<file path="config.mk">
export PLATFORM = asap7
export DESIGN_NAME = hilo_result_unit_flat
export DESIGN_NICKNAME = d
export VERILOG_FILES = /design/src/rtl/hilo_pkg.sv /design/src/rtl/hilo_result_unit_if.sv /design/src/rtl/hilo_src_mux.sv /design/src/rtl/hilo_result_unit.sv /design/src/flat_wrapper.sv
export SDC_FILE = /design/constraint.sdc
export NUM_CORES = 1
export LEC_CHECK = 0
export BUFFER_PORTS_ARGS = -buffer_cell BUFx2_ASAP7_75t_R
export CAP_MARGIN = 20
export CORE_MARGIN = 0.75
export CORE_UTILIZATION = 47
export CORNER = WC
export DETAILED_ROUTE_END_ITERATION = 8
export PLACE_DENSITY = 0.77
export SLEW_MARGIN = 20
export SYNTH_ARGS = -nofsm -noshare
export SYNTH_HDL_FRONTEND = slang
export SYNTH_SLANG_ARGS = --single-unit
export TNS_END_PERCENT = 1
</file>
<file path="constraint.sdc">
# times in ps, capacitances in fF
create_clock -name clk -period 395 [get_ports clk]
set_input_delay 19.75 -clock clk [delete_from_list [all_inputs] [get_ports clk]]
set_output_delay 19.75 -clock clk [all_outputs]
set_load 1 [all_outputs]
</file>
<file path="src/rtl/hilo_pkg.sv">
// Shared types and constants for the HI/LO result unit.
package hilo_pkg;

    // Default width of HI, LO and each source half.
    localparam int HILO_DATA_W = 32;

    // Source indices for the two long-latency units of the baseline core.
    localparam int SRC_DIV  = 0;
    localparam int SRC_MULT = 1;

    // Result-wait state machine encoding.
    typedef enum logic [0:0] {
        IDLE = 1'b0,
        WAIT = 1'b1
    } hilo_state_e;

endpackage

</file>
<file path="src/rtl/hilo_result_unit_if.sv">
// Bus bundle between the core pipeline (master) and the HI/LO result unit (slave).
interface hilo_result_unit_if
    import hilo_pkg::*;
#(
    parameter int DATA_W = HILO_DATA_W,
    parameter int N_SRC  = 2,
    parameter int SEL_W  = 1
);
    logic                      start;
    logic [SEL_W-1:0]          src_sel;
    logic [N_SRC*DATA_W-1:0]   src_hi;
    logic [N_SRC*DATA_W-1:0]   src_lo;
    logic [N_SRC-1:0]          src_done;
    logic [N_SRC-1:0]          src_err;
    logic                      wr_hi;
    logic                      wr_lo;
    logic [DATA_W-1:0]         wr_data;
    logic                      rd_req;
    logic [DATA_W-1:0]         hi_out;
    logic [DATA_W-1:0]         lo_out;
    logic                      busy;
    logic                      stall;
    logic                      err;

    modport master (
        output start, src_sel, src_hi, src_lo, src_done, src_err,
        output wr_hi, wr_lo, wr_data, rd_req,
        input  hi_out, lo_out, busy, stall, err
    );

    modport slave (
        input  start, src_sel, src_hi, src_lo, src_done, src_err,
        input  wr_hi, wr_lo, wr_data, rd_req,
        output hi_out, lo_out, busy, stall, err
    );
endinterface

</file>
<file path="src/rtl/hilo_src_mux.sv">
// N_SRC:1 selector of {hi, lo, done, err}; generalises the old div/mult 2:1 mux.
module hilo_src_mux #(
    parameter int DATA_W = 32,
    parameter int N_SRC  = 2,
    parameter int SEL_W  = 1
) (
    input  logic [SEL_W-1:0]        sel,
    input  logic [N_SRC*DATA_W-1:0] src_hi,
    input  logic [N_SRC*DATA_W-1:0] src_lo,
    input  logic [N_SRC-1:0]        src_done,
    input  logic [N_SRC-1:0]        src_err,
    output logic [DATA_W-1:0]       hi,
    output logic [DATA_W-1:0]       lo,
    output logic                    done,
    output logic                    err
);

    // AND-OR select: an out-of-range index yields all zeros, never X.
    always_comb begin
        hi   = {DATA_W{1'b0}};
        lo   = {DATA_W{1'b0}};
        done = 1'b0;
        err  = 1'b0;
        for (int i = 0; i < N_SRC; i++) begin
            hi   = hi   | ({DATA_W{sel == SEL_W'(i)}} & src_hi[i*DATA_W +: DATA_W]);
            lo   = lo   | ({DATA_W{sel == SEL_W'(i)}} & src_lo[i*DATA_W +: DATA_W]);
            done = done | ((sel == SEL_W'(i)) & src_done[i]);
            err  = err  | ((sel == SEL_W'(i)) & src_err[i]);
        end
    end

endmodule

</file>
<file path="src/rtl/hilo_result_unit.sv">
// HI/LO architectural registers with multi-source result commit, mthi/mtlo
// writes, sticky error and wait timeout.
// Optional build macro HILO_FWD_EN: forwards the committing result onto
// hi_out/lo_out and drops stall in the done cycle.
module hilo_result_unit
    import hilo_pkg::*;
#(
    parameter int DATA_W    = HILO_DATA_W,
    parameter int N_SRC     = 2,
    parameter int SEL_W     = 1,
    parameter int TIMEOUT_W = 6
) (
    input  logic            clk,
    input  logic            reset,
    hilo_result_unit_if.slave bus
);

    localparam logic [SEL_W:0] N_SRC_L = (SEL_W+1)'(N_SRC);

    hilo_state_e            state_r;
    hilo_state_e            state_next_s;
    logic [SEL_W-1:0]       sel_r;
    logic [TIMEOUT_W-1:0]   cnt_r;
    logic [DATA_W-1:0]      hi_r;
    logic [DATA_W-1:0]      lo_r;
    logic                   err_r;

    logic [DATA_W-1:0]      mux_hi_s;
    logic [DATA_W-1:0]      mux_lo_s;
    logic                   mux_done_s;
    logic                   mux_err_s;

    logic                   sel_ok_s;
    logic                   start_ok_s;
    logic                   timeout_s;
    logic                   commit_s;
    logic                   err_set_s;
    logic                   err_clr_s;
    logic                   cnt_inc_s;
    logic                   wr_en_s;

    hilo_src_mux #(
        .DATA_W (DATA_W),
        .N_SRC  (N_SRC),
        .SEL_W  (SEL_W)
    ) u_src_mux (
        .sel      (sel_r),
        .src_hi   (bus.src_hi),
        .src_lo   (bus.src_lo),
        .src_done (bus.src_done),
        .src_err  (bus.src_err),
        .hi       (mux_hi_s),
        .lo       (mux_lo_s),
        .done     (mux_done_s),
        .err      (mux_err_s)
    );

    assign sel_ok_s   = ({1'b0, bus.src_sel} < N_SRC_L);
    assign start_ok_s = bus.start & sel_ok_s & (state_r == IDLE);
    // Timeout fires on the edge that would bring the counter to all-ones.
    assign timeout_s  = &(cnt_r + TIMEOUT_W'(1));

    // State register.
    always_ff @(posedge clk or posedge reset) begin
        if (reset) begin
            state_r <= IDLE;
        end else begin
            state_r <= state_next_s;
        end
    end

    // Next-state logic: leave WAIT on the selected done or on timeout.
    always_comb begin
        state_next_s = state_r;
        case (state_r)
            IDLE: begin
                if (start_ok_s) begin
                    state_next_s = WAIT;
                end else begin
                    state_next_s = IDLE;
                end
            end
            WAIT: begin
                if (mux_done_s || timeout_s) begin
                    state_next_s = IDLE;
                end else begin
                    state_next_s = WAIT;
                end
            end
            default: state_next_s = IDLE;
        endcase
    end

    // FSM control outputs driving the datapath registers.
    always_comb begin
        commit_s  = 1'b0;
        err_set_s = 1'b0;
        err_clr_s = 1'b0;
        cnt_inc_s = 1'b0;
        wr_en_s   = 1'b0;
        case (state_r)
            IDLE: begin
                wr_en_s   = 1'b1;
                err_clr_s = start_ok_s;
                err_set_s = bus.start & ~sel_ok_s;
            end
            WAIT: begin
                if (mux_done_s) begin
                    commit_s  = ~mux_err_s;
                    err_set_s = mux_err_s;
                end else begin
                    cnt_inc_s = 1'b1;
                    err_set_s = timeout_s;
                end
            end
            default: begin
                commit_s = 1'b0;
            end
        endcase
    end

    // HI/LO, error flag, source select and wait counter registers.
    always_ff @(posedge clk or posedge reset) begin
        if (reset) begin
            hi_r  <= {DATA_W{1'b0}};
            lo_r  <= {DATA_W{1'b0}};
            err_r <= 1'b0;
            sel_r <= {SEL_W{1'b0}};
            cnt_r <= {TIMEOUT_W{1'b0}};
        end else begin
            if (commit_s) begin
                hi_r <= mux_hi_s;
                lo_r <= mux_lo_s;
            end else begin
                if (wr_en_s && bus.wr_hi) begin
                    hi_r <= bus.wr_data;
                end
                if (wr_en_s && bus.wr_lo) begin
                    lo_r <= bus.wr_data;
                end
            end
            if (err_set_s) begin
                err_r <= 1'b1;
            end else if (err_clr_s) begin
                err_r <= 1'b0;
            end
            if (start_ok_s) begin
                sel_r <= bus.src_sel;
                cnt_r <= {TIMEOUT_W{1'b0}};
            end else if (cnt_inc_s) begin
                cnt_r <= cnt_r + TIMEOUT_W'(1);
            end
        end
    end

    assign bus.busy = (state_r == WAIT);
    assign bus.err  = err_r;

`ifdef HILO_FWD_EN
    logic fwd_s;
    assign fwd_s      = (state_r == WAIT) & mux_done_s & ~mux_err_s;
    assign bus.hi_out = fwd_s ? mux_hi_s : hi_r;
    assign bus.lo_out = fwd_s ? mux_lo_s : lo_r;
    assign bus.stall  = bus.busy & bus.rd_req & ~fwd_s;
`else
    assign bus.hi_out = hi_r;
    assign bus.lo_out = lo_r;
    assign bus.stall  = bus.busy & bus.rd_req;
`endif

endmodule

</file>
<file path="src/flat_wrapper.sv">
// flat-port wrapper written by rule: the top's interface ports become plain ports
module hilo_result_unit_flat import hilo_pkg::*;
#(
    parameter int DATA_W    = HILO_DATA_W,
    parameter int N_SRC     = 2,
    parameter int SEL_W     = 1,
    parameter int TIMEOUT_W = 6
)
  (clk, reset, bus_start, bus_src_sel, bus_src_hi, bus_src_lo, bus_src_done, bus_src_err, bus_wr_hi, bus_wr_lo, bus_wr_data, bus_rd_req, bus_hi_out, bus_lo_out, bus_busy, bus_stall, bus_err);
  hilo_result_unit_if #(.DATA_W(DATA_W), .N_SRC(N_SRC), .SEL_W(SEL_W)) bus_i ();
  input  logic clk;
  input  logic reset;
  input wire logic [$bits(bus_i.start)-1:0] bus_start;
  input wire logic [$bits(bus_i.src_sel)-1:0] bus_src_sel;
  input wire logic [$bits(bus_i.src_hi)-1:0] bus_src_hi;
  input wire logic [$bits(bus_i.src_lo)-1:0] bus_src_lo;
  input wire logic [$bits(bus_i.src_done)-1:0] bus_src_done;
  input wire logic [$bits(bus_i.src_err)-1:0] bus_src_err;
  input wire logic [$bits(bus_i.wr_hi)-1:0] bus_wr_hi;
  input wire logic [$bits(bus_i.wr_lo)-1:0] bus_wr_lo;
  input wire logic [$bits(bus_i.wr_data)-1:0] bus_wr_data;
  input wire logic [$bits(bus_i.rd_req)-1:0] bus_rd_req;
  output wire logic [$bits(bus_i.hi_out)-1:0] bus_hi_out;
  output wire logic [$bits(bus_i.lo_out)-1:0] bus_lo_out;
  output wire logic [$bits(bus_i.busy)-1:0] bus_busy;
  output wire logic [$bits(bus_i.stall)-1:0] bus_stall;
  output wire logic [$bits(bus_i.err)-1:0] bus_err;
  assign bus_i.start = bus_start;
  assign bus_i.src_sel = bus_src_sel;
  assign bus_i.src_hi = bus_src_hi;
  assign bus_i.src_lo = bus_src_lo;
  assign bus_i.src_done = bus_src_done;
  assign bus_i.src_err = bus_src_err;
  assign bus_i.wr_hi = bus_wr_hi;
  assign bus_i.wr_lo = bus_wr_lo;
  assign bus_i.wr_data = bus_wr_data;
  assign bus_i.rd_req = bus_rd_req;
  assign bus_hi_out = bus_i.hi_out;
  assign bus_lo_out = bus_i.lo_out;
  assign bus_busy = bus_i.busy;
  assign bus_stall = bus_i.stall;
  assign bus_err = bus_i.err;
  hilo_result_unit #(.DATA_W(DATA_W), .N_SRC(N_SRC), .SEL_W(SEL_W), .TIMEOUT_W(TIMEOUT_W)) u_core (.clk(clk), .reset(reset), .bus(bus_i));
endmodule
</file>
* Word-level counts from Yosys, hierarchy flattened
Cells that the tools add are included.
** Cells by class
- Add/subtract/negate cells :: 1
- Mux-type cells :: 19
- Bitwise gates (word level) :: 17
- Reduce and logical (&&, ||, !) cells :: 8
** Operators by type and width (number)
- $and 32x32->32 :: 4
- $mux 32 :: 4
- $or 32x32->32 :: 2
- $mux 6 :: 2
- $mux 1 :: 11
- $reduce_bool 2->1 :: 4
- $add 6x1->6 const B :: 1
- $and 1x1->1 :: 6
- $reduce_and 6->1 :: 1
- $pmux 1 s2 :: 2
- $not 1->1 :: 3
- $logic_and 1x1->1 :: 2
- $or 1x1->1 :: 2
- $logic_or 1x1->1 :: 1
** Word-level totals
- Register bits :: 73
- Input port bits :: 171
- Output and inout bits :: 67
- Word-level logic and storage cells :: 51

* Longest topological paths before layout
Gate-level depths: netlist of the first run.
- Depth after elaboration :: 7
- Mapped depth :: 7
- Mapped depth without buffers :: 4

* Cells and area by module
Synthesis of the first run repeated with hierarchy kept, for this count alone.
** Second synthesis, totals
- Cells, all modules :: 548
- Area, all modules :: 74.343 µm²
** By module, submodules not included
- hilo_result_unit :: instances 1, cells each 401, area an instance 60.055 µm², seq. area each 27.673 µm²
- hilo_src_mux :: instances 1, cells each 147, area an instance 14.288 µm², seq. area each 0.000 µm²

* Worst setup path before layout of the first run
Ideal clock, no wire load.
- Kind :: reg-to-reg
- From :: reg u_core.sel_r
- To :: reg u_core.hi_r[27], in the netlist u_core.bus.hi_out[27]
- Library setup time :: 35.0 ps
- Arrival time :: 352.4 ps
- Data required time :: 360.0 ps
- Slack :: 7.5 ps
- Cell stages (with the launch flop) :: 8
- Path buffers :: 3
- Clock period less this slack :: 387.5 ps
- Cells stage by stage :: DFFASRHQNx1 BUFx4f AND2x2 AO32x1 BUFx6f BUFx4f NAND2x1 AND3x2
** On the way
- Word-level cells in the longest chain between the ends :: 7
- Elaborated cells on any way between the ends :: 15
- Those cells by class :: mux (3); bitwise (11); reduce/logical (1)
** Ends and longest elaborated chain
- from (decl) :: line hilo_result_unit.sv:22 : logic [SEL_W-1:0] sel_r;
- from (signal assigned) :: line hilo_result_unit.sv:128 : sel_r <= {SEL_W{1'b0}};
- from (signal assigned) :: line hilo_result_unit.sv:148 : sel_r <= bus.src_sel;
- $not 1->1 :: line hilo_src_mux.sv:25, hilo_src_mux.sv:27, hilo_src_mux.sv:28
- $and 1x1->1 :: line hilo_src_mux.sv:28 : err = err | ((sel == SEL_W'(i)) & src_err[i]);
- $or 1x1->1 :: line hilo_src_mux.sv:28
- $not 1->1 :: line hilo_result_unit.sv:109 : commit_s = ~mux_err_s;
- $mux 1 :: line hilo_result_unit.sv:108 : if (mux_done_s) begin
- $mux 1 :: line hilo_result_unit.sv:101 : case (state_r)
- $mux 32 or $reduce_bool 2->1 (tied branches)
- to (signal assigned) :: line hilo_result_unit.sv:125 : hi_r <= {DATA_W{1'b0}};
- to (signal assigned) :: line hilo_result_unit.sv:132 : hi_r <= mux_hi_s;
- to (signal assigned) :: line hilo_result_unit.sv:136 : hi_r <= bus.wr_data;
- to (decl) :: line hilo_result_unit.sv:24 : logic [DATA_W-1:0] hi_r;
Parallel ways exist; a longest one is shown, timed or not.
A chain may end at the register's enable or synchronous reset.

* Final worst setup path of the first run
- From :: reg u_core.sel_r
- To :: reg u_core.hi_r[8], in the netlist u_core.bus.hi_out[8]
The elaborated chain is that of the path after synthesis.

==> results of run 1 <==
## layer usage
layer  wire length [µm]  vias to the layer above  part of all wire
M1                    -                     3109                 -
M2                  786                     4182              0.34
M3                 1110                      663              0.48
M4                  306                      127              0.13
M5                   95                        0             0.041
M6                    0                        0                 0
M7                    0                        -                 0
## power breakdown
| part | internal (mW) | leakage, nW | total [mW] | switching [mW] |
|---|---|---|---|---|
| registers | 0.297 | 191 | 0.358 | 0.0609 |
| logic | 0.440 | 963 | 0.857 | 0.416 |
| clock network | 0.0645 | 33.5 | 0.127 | 0.0623 |
| total | 0.802 | 1190 | 1.34 | 0.539 |
## sequential cells by signal, indices dropped and copies added (netlist names)
| register | flops |
|---|---|
| u_core.bus.busy | 1 |
| u_core.bus.err | 1 |
| u_core.bus.hi_out | 32 |
| u_core.bus.lo_out | 32 |
| u_core.cnt_r | 6 |
| u_core.sel_r | 1 |
## worst paths after layout
| check | from | end |
|---|---|---|
| max | u_core.sel_r | u_core.bus.hi_out[8] |
| max in group asynchronous | reset | u_core.bus.lo_out[21] |
| min reg2reg | u_core.bus.err | u_core.bus.err |
| min in group asynchronous | reset | u_core.bus.lo_out[0] |
| max reg2reg | u_core.sel_r | u_core.bus.hi_out[8] |
| min | bus_src_lo[55] | u_core.bus.lo_out[23] |
## area by class of cell
cell class | instances | share of cell area
Tap cell | 98 | 0.0243
Clock inverter | 3 | 0.00199
Timing Repair Buffer | 380 | 0.257
Sequential cell | 73 | 0.236
Multi-Input combinational cell | 425 | 0.375
Clock buffer | 13 | 0.0143
Inverter | 172 | 0.0645
Tie cell | 73 | 0.0272
## per-stage QoR
stage                     hold slack, ps  worst slack, ps  area, µm²  instances  utilization
final                               2.56            -1.34        117       1237        0.666
after global routing              0.0538            -10.2        117       1237        0.666
after CTS                         0.0435            -3.10        114       1208        0.645
after detailed placement            67.8             4.27        106       1114        0.602
after global placement              65.9             7.21        106       1114        0.602
after floorplan                     35.9             7.54       87.4        800            -
## worst register-to-register path: stages (launching register included)
cell and delay (ps):
DFFASRHQNx1_ASAP7_75t_R 106, AND2x2_ASAP7_75t_R 42, AO32x2_ASAP7_75t_R 75, BUFx6f_ASAP7_75t_R 40, BUFx12f_ASAP7_75t_R 33, NAND2x1_ASAP7_75t_R 31
AND3x2_ASAP7_75t_R 41
## cells in the mapped netlist, drive strengths merged (2+ instances only)
cell type  count
BUF           57
DFFASRHQN     73
OR3           65
NOR2           8
OA211         66
AND3          69
OA21           2
INV          172
NAND2        132
AND2           7
AO21           7
AOI22         64
## logic make-up after synthesis
kind of cell | Yosys count | share of synthesized area
AND/OR/NAND/NOR | 283 | 0.305
buffers and inverters | 229 | 0.149
AO/OA/AOI/OAI | 142 | 0.217
flip-flops | 73 | 0.329
other | 1 | 0.000519
## timing repair
item                                    CTS  global route
endpoints found under the setup margin   18            62
hold buffers                             77            17
hold endpoints to repair                 99            14
setup buffers                             1             8
gates cloned                              0             4
gates resized for setup                   1            37
pin swaps                                 0             3
==> flow_results.org, run 1 <==
** Floorplan
- In this run the vertical extent of the chip is 14.9 µm.
- Core outline area :: 176 µm²
- Initial core utilization :: 0.477
- Std cell rows :: 49
- Die area :: 222 µm²
- Pin placement for this block handled 238 I/O pins.
- Measured along the x axis, the die boundary spans 14.9 µm.

** Critical path
- For this run, the slowest stage of the critical path takes 106 ps.
- R2r setup slk :: -1 ps
- STA classifies the critical path endpoint as a flip-flop.
- Total number of cells along the worst setup path :: 6
- Critical Path Fanout Max :: 26
- The number of buffers and inverters on the critical path is 2.
- The worst setup path is launched from a flip-flop.
- The critical path in this run is classified as flip-flop to flip-flop.
- For the worst setup path, the data required time is 460 ps.
- For the worst flop-to-flop path, the logic depth is 6.
- Arrival time reported for the critical path endpoint :: 461 ps
- For this design, the slowest cell found on the critical path is DFFASRHQNx1_ASAP7_75t_R.
- The cell family contributing the most delay on the critical path is simple AND/OR/NAND/NOR gates.
- Chain of cells forming the critical path :: AND2x2 > AO32x2 > BUFx6f > BUFx12f > NAND2x1 > AND3x2

** Power
- The design draws 1.34 mW.
- Power Dens Cells :: 11,400 mW/mm²
- The worst-case IR drop observed on VDD is 3.65 mV.
- Leakage power :: 1190 nW

** CTS
- TritonCTS buffer count :: 9
- # H-tree levels :: 3
- At the later pin of the worst-skew pair, clock insertion delay measures 93 ps.
- In this run the clock root is driven by a BUFx4_ASAP7_75t_R.
- The longest clock path from root to sink contains 2 buffers.
- CTS saw 73 sinks.
- Clock transition at the registers of the reported paths :: 38 ps
- TritonCTS built the clock tree.

** Logic synthesis
- Area share of the leading cell type in the synthesized netlist :: 0.329
- Post-synthesis cell area :: 84.2 µm²
- Averaged over all synthesized cells, the footprint is 0.116 µm².
- The number of different library cells used by synthesis comes to 24.
- For this run, the number of Yosys warnings is 1.
- Count of state elements after synthesis :: 73
- Sequential share of the synthesized area :: 0.329
- DFFASRHQNx1_ASAP7_75t_R takes more of the synthesized area than any other cell.
- For this run, the leading register cell type out of synthesis is DFFASRHQNx1_ASAP7_75t_R.
- Counting every instance in the synthesized netlist gives 728.
- Fraction of registers with async set or reset after synthesis :: 1.00
- Ranked by total cell area, the synthesized netlist is headed by DFFASRHQNx1_ASAP7_75t_R, NAND2x1_ASAP7_75t_R, AOI22x1_ASAP7_75t_R, OA211x2_ASAP7_75t_R, INVx1_ASAP7_75t_R.

** Timing
- Setup repair after global routing could not meet its margin everywhere.
- Final setup violating endpoints :: 6
- The number of hold violations in the final report was 0.
- The number of max-slew violations in the final report was 0.
- For the final routed database, the setup TNS stands at -4.85 ps.
- Measured against its own limit, the worst slew margin works out to 0.481.
- Post-route setup slack :: -1.34 ps
- At the pin with the least slew margin, the transition time is 166 ps.
- After layout, the minimum clock period comes to 396 ps.
- Highest attainable clock frequency :: 2520 MHz
- Final worst path period share :: 1.00
- The clock arrives with 6.73 ps of skew.

** Place
- Half-perimeter wire length after placement :: 1650 µm
- Placer congestion estimate :: 0.555
- In this run the tool buffered the top-level ports with 237 buffer cells.

** Global routing
- M2 track utilization from global routing :: 0.277
- In the global route stage, M4 resource usage came out at 0.0356.
- Entering global routing, the biggest net connects 33 pins.
- Global-route usage over all layers :: 0.121
- After global routing the overflow that remains totals 0.
- The number of global-route vias before repair was 7,512.
- M3 Resource Use GR :: 0.239
- Wire length of the first global-routing pass :: 3510 µm
- Most heavily used metal layer in global routing :: M2

** Final layout
- Registers take 27.7 µm².
- The filler cells instantiated in the layout total 971.
- Leading cell type in the layout, fill and taps excluded :: BUFx2_ASAP7_75t_R
- Fraction of layout instances using a drive strength above 1 :: 0.467
- Number of antenna cells inserted :: 0
- Commonest cells after routing, fill and taps aside :: BUFx2_ASAP7_75t_R, INVx1_ASAP7_75t_R, NAND2x1_ASAP7_75t_R
- In the final layout, the multi-input gates occupy 44.1 µm².
- The area growth from synthesis to layout is 39.5%.
- Net total in the final layout :: 1,305

** Drt
- In the routed layout, each cell is associated on average with a via count of 6.53.
- Once detail routing completed, the nets flagged for antenna violations numbered 0.
- Number of detailed-routing iterations run before antenna repair :: 4
- DR iter-0 viols :: 174
- Wire length reported by the detailed router :: 2300 µm
- Dividing the detail-routed wire length by the instance count gives 1.86 µm.
- After detailed routing, the number of remaining DRC violations is 0.
- The routed layout has 8,081 vias.

** Job
- Number of maximum-capacitance violations :: 0

** Run status
- Outcome :: finished, violations left
- The checks that failed: negative setup slack.

** Min path
- Worst hold path cell count :: 5
- The path class of the tightest hold or removal check is input pin to flip-flop.
(Power assumes the default switching activity.)
==> run 2: changes to the inputs <==
--- a/config.mk
+++ b/config.mk
@@ -7,11 +7,13 @@
 export LEC_CHECK = 0
 export BUFFER_PORTS_ARGS = -buffer_cell BUFx2_ASAP7_75t_R
 export CAP_MARGIN = 20
+export CELL_PAD_IN_SITES_DETAIL_PLACEMENT = 1
+export CELL_PAD_IN_SITES_GLOBAL_PLACEMENT = 2
 export CORE_MARGIN = 0.75
-export CORE_UTILIZATION = 47
+export CORE_UTILIZATION = 28
 export CORNER = WC
 export DETAILED_ROUTE_END_ITERATION = 8
-export PLACE_DENSITY = 0.77
+export PLACE_DENSITY = 0.78
 export SLEW_MARGIN = 20
 export SYNTH_ARGS = -nofsm -noshare
 export SYNTH_HDL_FRONTEND = slang
==> run 2 against run 1 <==
Compared with the run above: the flow now finishes without violations; sequential share of layout area fell by 0.71 points; worst setup slack improved by 4.1 ps; clock-buffer cell count fell by 1; sequential cell count did not move; critical path depth did not move; register-to-register slack improved by 4 ps; global-route usage fell by 2.9 points; routed wire length rose by 18%; combinational power rose by 2%; critical path type unchanged; largest cell class unchanged; highest routed layer unchanged.
==> flow_results.org, run 2 (synthesized netlist as in run 1, its figures left out) <==
** Run status
- Outcome :: finished clean

** Power
- Switching power of the nets :: 0.548 mW
- Worst IR Drop VDD :: 3.69 mV
- Leakage power :: 1220 nW
- Dividing total power by cell area gives a power density of 11,100 mW/mm².
- Of the total power, the clock network draws 0.087.
- Internal power comes to 0.799 mW.
- Part of the power in registers :: 0.264
- Combinational power share :: 0.649
- Proportion of total power due to net switching :: 0.407

** Drt
- The detailed router finished its first iteration with 126 violations.
- Dividing the detail-routed wire length by the instance count gives 2.08 µm.
- For this block, the routed nets add up to 2720 µm of wire.
- Number of detailed-routing iterations run before antenna repair :: 2
- After detailed routing, the number of remaining DRC violations is 0.
- After detailed routing, the number of vias per cell comes to 6.30.
- The routed layout has 8,227 vias.
- The detail route stage leaves a number of antenna-violating nets equal to 0.

** Timing
- Post-route setup slack :: 2.72 ps
- Measured against its own limit, the worst slew margin works out to 0.583.
- After layout, the minimum clock period comes to 392 ps.
- Of the available clock period, the critical path in the final layout requires 0.993.
- Slew at the pin closest to its max-slew limit :: 133 ps
- Final count of pins violating max slew :: 0
- On the final layout, the worst hold slack is 1.88 ps.
- Count of final hold-check violations :: 0
- Setup repair after global routing could not meet its margin everywhere.
- Between clock sinks in the finished design, the worst skew comes to 6.66 ps.
- Final setup violating endpoints :: 0
- Highest attainable clock frequency :: 2550 MHz

** Final layout
- The final layout contains 1,343 nets.
- Fill cell instance count of the final layout :: 2,119
- Layout overhead on the synthesized area :: 43.8%
- Commonest cells after routing, fill and taps aside :: BUFx2_ASAP7_75t_R, INVx1_ASAP7_75t_R, NAND2x1_ASAP7_75t_R
- In the final layout, the share of cells above drive strength 1 is 0.483.
- The count of cells in the finished layout, fillers not included, comes to 1,305.
- Once layout is done, the placed cells without fillers occupy 121 µm².
- Post-layout util :: 0.404
- The number of antenna diodes in the final layout is 0.
- Leading cell type in the layout, fill and taps excluded :: BUFx2_ASAP7_75t_R

** Floorplan
- The total area inside the core boundary comes to 300 µm².
- In this run the count of I/O pins placed on the die edge is 238.
- Std cell rows :: 64
- Initial core utilization :: 0.281
- The floorplan step set the die height to 18.8 µm.
- The die covers 355 µm².
- Width of the die :: 18.8 µm

** CTS
- Clock-pin slew was measured on the worst setup and hold paths at 38 ps.
- Buffers inserted during clock tree synthesis total 9.
- # H-tree levels :: 3
- Buffer type at the clock tree root :: BUFx4_ASAP7_75t_R
- TritonCTS clock tree :: built
- Clock latency at the later pin of the worst-skew pair :: 95 ps
- Clk buf depth :: 2
- Clock tree synthesis found a total of 73 sinks.

** Critical path
- By startpoint and endpoint, the worst setup path is classified as flip-flop to flip-flop.
- Critical Path Fanout Max :: 16
- Data arrives at the worst endpoint at 458 ps.
- Worst Setup Start Kind :: flip-flop
- Data on the critical path is required at its endpoint by 460 ps.
- The worst setup path is captured at a flip-flop.

** Global routing
- The number of global-route vias before repair was 8,075.
- Wire length of the first global-routing pass :: 4180 µm
- Congestion Overflow GR :: 0
- Maximum number of pins on one net before global-route repair :: 39
- Global-route usage over all layers :: 0.0920

** Min path
- The worst hold path belongs to the class input pin to flip-flop.

** Place
- Count of buffers from port buffering :: 237
- At the end of routability-driven placement, the weighted congestion stood at 0.562.
- Post-placement cell area :: 108 µm²
- Post-place setup slack :: 1.93 ps
- The number of placed instances, taps included, is 1,148.
- Half-perimeter wire length after placement :: 1970 µm

** Job
- Number of maximum-capacitance violations :: 0
## run 2: cell type report
cell class / instances / area, µm² / share of cell area
clock buffers: 12 / 1.37 / 0.0113
clock inverters: 4 / 0.306 / 0.00253
inverters: 172 / 7.58 / 0.0626
multi-input cells: 425 / 44.0 / 0.363
flip-flops and latches: 73 / 27.7 / 0.228
well taps: 128 / 3.73 / 0.0308
tie cells: 73 / 3.19 / 0.0264
repair buffers: 418 / 33.3 / 0.275
## run 2: routing by layer
| layer | track usage | vias up | wire [µm] |
|---|---|---|---|
| M5 | 0.0273 | 0 | 108 |
| M3 | 0.183 | 453 | 1290 |
| M6 | 0 | 0 | 0 |
| M2 | 0.211 | 4463 | 1110 |
| M7 | 0 | - | 0 |
| M1 | - | 3185 | - |
| M4 | 0.0258 | 126 | 204 |
## run 2: power groups by stage
stage | Combinational (mW) | Clock (mW) | Sequential [mW]
after floorplan | 0.645 | 0 | 0.353
after global placement | 0.835 | 0 | 0.360
after detailed placement | 0.838 | 0 | 0.361
after CTS | 0.866 | 0.120 | 0.356
after global routing | 0.926 | 0.125 | 0.361
final | 0.875 | 0.118 | 0.356
## run 2: final timing paths
path | start | endpoint | slack [ps] | cells past startpoint
worst max register to register | u_core.sel_r | u_core.bus.lo_out[3] | 3 | 6
worst min register to register | u_core.bus.hi_out[9] | u_core.bus.hi_out[9] | 103 | 2
min in group asynchronous | reset | u_core.bus.lo_out[31] | 29 | 5
worst min-delay path | bus_src_hi[63] | u_core.bus.hi_out[31] | 2 | 5
max in group asynchronous | reset | u_core.cnt_r[2] | 316 | 5
worst max-delay path | u_core.sel_r | u_core.bus.lo_out[3] | 3 | 6
## run 2: timing repair
item / CTS / global route
resized for setup: 2 / 12
hold endpoints to repair: 85 / 4
endpoints found under the setup margin: 11 / 47
setup buffers: 1 / 2
pin swaps: 0 / 1
hold buffers: 133 / 5
## run 2: per-stage QoR
stage	power (mW)	TNS (ps)
6_report	1.35	0
5_1_grt	1.41	-82.9
2_1_floorplan	0.998	0
3_3_place_gp	1.19	0
3_5_place_dp	1.20	0
4_1_cts	1.34	-1.25
## run 2: worst max-delay path, stage by stage (launching register included)
cell and delay (ps):
DFFASRHQNx1_ASAP7_75t_R 112, AND2x2_ASAP7_75t_R 42, AO32x2_ASAP7_75t_R 65, BUFx6f_ASAP7_75t_R 40, BUFx12f_ASAP7_75t_R 35, NAND2x1_ASAP7_75t_R 21
AND3x2_ASAP7_75t_R 42
==> run 3: changes to the inputs <==
--- a/config.mk
+++ b/config.mk
@@ -5,15 +5,15 @@
 export SDC_FILE = /design/constraint.sdc
 export NUM_CORES = 1
 export LEC_CHECK = 0
-export BUFFER_PORTS_ARGS = -buffer_cell BUFx2_ASAP7_75t_R
 export CAP_MARGIN = 20
 export CELL_PAD_IN_SITES_DETAIL_PLACEMENT = 1
 export CELL_PAD_IN_SITES_GLOBAL_PLACEMENT = 2
 export CORE_MARGIN = 0.75
-export CORE_UTILIZATION = 28
+export CORE_UTILIZATION = 34
 export CORNER = WC
 export DETAILED_ROUTE_END_ITERATION = 8
-export PLACE_DENSITY = 0.78
+export DONT_BUFFER_PORTS = 1
+export PLACE_DENSITY = 0.76
 export SLEW_MARGIN = 20
 export SYNTH_ARGS = -nofsm -noshare
 export SYNTH_HDL_FRONTEND = slang
==> run 3 against run 2 <==
Compared with the run above: the flow now finishes with violations (negative setup slack); via count rose by 3.7%; combinational power fell by 2%; fmax fell by 1.2%; cell area fell by 3.1%; clock-buffer cell count did not move; clock power fell by 6%; clock skew rose by 1.0 ps; sequential power barely moved; critical path depth did not move; utilization rose by 7.3 points; routed wire length rose by 12%; cell count fell by 6.0%; largest cell class unchanged.
==> flow_results.org, run 3 (synthesized netlist as in run 1, its figures left out) <==
** Run status
- The flow ran to the end, but the final reports show violations.
- Violations in the final reports :: negative setup slack

** Timing
- Post-Route Skew :: 7.68 ps
- Highest attainable clock frequency :: 2520 MHz
- Setup repair after global routing could not meet its margin everywhere.
- Final setup violating endpoints :: 3
- Slew at the pin closest to its max-slew limit :: 212 ps
- The routed design could run at a clock period as short as 397 ps.
- Of the available clock period, the critical path in the final layout requires 1.01.
- Final count of pins violating max slew :: 0
- Normalized max-slew margin :: 0.337
- The number of hold violations in the final report is 0.
- In the post-route analysis, the smallest setup slack over all paths is -2.12 ps.

** CTS
- TritonCTS buffer count :: 9
- Clock transition at the registers of the reported paths :: 38 ps
- Clock latency on the worst-skew pair, taken at its later pin, is 94 ps.
- TritonCTS built the clock tree.
- Buffer type at the clock tree root :: BUFx4_ASAP7_75t_R
- Clk buf depth :: 2
- Num Clock Sinks :: 73
- The clock tree synthesis step divided the H-tree into 3 levels.

** Floorplan
- Std cell rows :: 58
- Chip Height :: 17.2 µm
- Core outline area :: 246 µm²
- The die is 17.2 µm wide.
- In this run the count of I/O pins placed on the die edge is 238.
- Die area :: 297 µm²
- The initial utilization of the core area, before any placement, comes to 0.342.

** Critical path
- Tracing the worst setup path back leads to its startpoint at u_core.sel_r.
- At the worst endpoint, the arrival time is 460 ps.
- STA classifies the critical path endpoint as a flip-flop.
- Critical Path Fanout Max :: 12
- Data on the critical path is required at its endpoint by 458 ps.
- Worst R2R Start :: u_core.sel_r
- Counting cells, the worst reg-to-reg path comes to 6.
- Worst Setup Start Kind :: flip-flop
- The worst register-to-register path has a setup slack of -2 ps.
- The setup path with the least slack is of type flip-flop to flip-flop.

** Global routing
- The first global-routing pass estimated 4090 µm of wire.
- Via count of the first global-routing pass :: 7,762
- Global-route usage over all layers :: 0.108
- Entering global routing, the biggest net connects 40 pins.
- Congestion Overflow GR :: 0

** Min path
- The worst hold path passes through 5 cells.
- Min-Delay Path Class :: input pin to flip-flop
- The worst hold path begins at bus_src_hi[16].

** Place
- Once placement completed, the tool counted placed cells totaling 893.
- Count of buffers from port buffering :: 0
- Placer congestion estimate :: 0.558
- Prior to clock tree synthesis, the placed netlist has a worst setup slack of -19.1 ps.
- Half-perimeter wire length after placement :: 1810 µm

** Drt
- Via count :: 8,534
- Once detail routing completed, the nets flagged for antenna violations numbered 0.
- Dividing the detail-routed wire length by the instance count gives 2.49 µm.
- Via density per instance :: 6.96
- In the routed design, unresolved DRC markers number 0.
- Wire length reported by the detailed router :: 3050 µm
- The first routing iteration left 150 violations.
- Before antenna repair, the detailed router went through 4 iterations.

** Final layout
- Layout overhead on the synthesized area :: 39.4%
- Fraction of layout instances using a drive strength above 1 :: 0.455
- Leaving out fill and tap cells, the most frequent cell in the layout is BUFx2_ASAP7_75t_R.
- Once layout is complete, the cells apart from fillers number 1,227.
- Commonest cells after routing, fill and taps aside :: BUFx2_ASAP7_75t_R, INVx1_ASAP7_75t_R, NAND2x1_ASAP7_75t_R
- The number of antenna diodes in the final layout is 0.
- At the end of the flow, the number of nets in the layout was 1,277.

** Power
- VDD sags by at most 3.36 mV.
- Power Dens Cells :: 11,300 mW/mm²
- Leakage power :: 1210 nW

** Job
- Number of maximum-capacitance violations :: 0
run 3: per-stage QoR:
step           total power, mW   util  hold WS (ps)  instance area (µm²)  TNS, ps
4_1_cts                   1.26  0.433         -33.1                  107    -1.95
3_5_place_dp              1.08  0.364          37.5                 89.5     -285
6_report                  1.33  0.477          1.54                  117    -3.86
2_1_floorplan            0.998      -          35.9                 87.4        0
3_3_place_gp              1.07  0.364          38.1                 89.5     -107
5_1_grt                   1.38  0.477        -0.207                  117     -224
run 3: report_power, final:
part           switching, mW  leakage [nW]  internal, mW
logic                  0.437           992         0.423
clock network         0.0644          25.3        0.0465
registers             0.0605           191         0.297
total                  0.562          1210         0.766
run 3: critical path: stages, from the launching register on:
cell	delay, ps
DFFASRHQNx1_ASAP7_75t_R	112
AND2x2_ASAP7_75t_R	47
AO32x2_ASAP7_75t_R	66
BUFx6f_ASAP7_75t_R	38
BUFx12f_ASAP7_75t_R	34
NAND2x1_ASAP7_75t_R	22
AND3x2_ASAP7_75t_R	42
run 3: per-layer routing:
layer / wire, µm / part of all wire / global-route usage
M5: 129 / 0.042 / 0.0271
M2: 1040 / 0.34 / 0.229
M4: 324 / 0.11 / 0.0413
M6: 0 / 0 / 0
M7: 0 / 0 / 0
M3: 1560 / 0.51 / 0.228
run 3: final timing paths:
check,end
worst max-delay path,u_core.bus.hi_out[3]
worst min-delay path,u_core.bus.hi_out[16]
worst max register to register,u_core.bus.hi_out[3]
worst min register to register,u_core.bus.lo_out[29]
max in group asynchronous,u_core.bus.hi_out[2]
min in group asynchronous,u_core.bus.lo_out[14]
run 3: repair_timing:
item                       4_1_cts  5_1_grt
gates resized for setup         26       33
setup buffers                    4        3
setup endpoints to repair       62       63
pin swaps                        2       11
hold buffers                   185      118
cloned                           6        3
hold endpoints to repair       102       64
run 3: cell type report:
class | count | area, µm²
Fill cell | 1801 | 129
Multi-Input combinational cell | 426 | 44.3
Timing Repair Buffer | 351 | 29.7
Sequential cell | 73 | 27.7
Inverter | 172 | 7.61
Tap cell | 116 | 3.38
Tie cell | 73 | 3.19
Clock buffer | 12 | 1.24
Clock inverter | 4 | 0.335
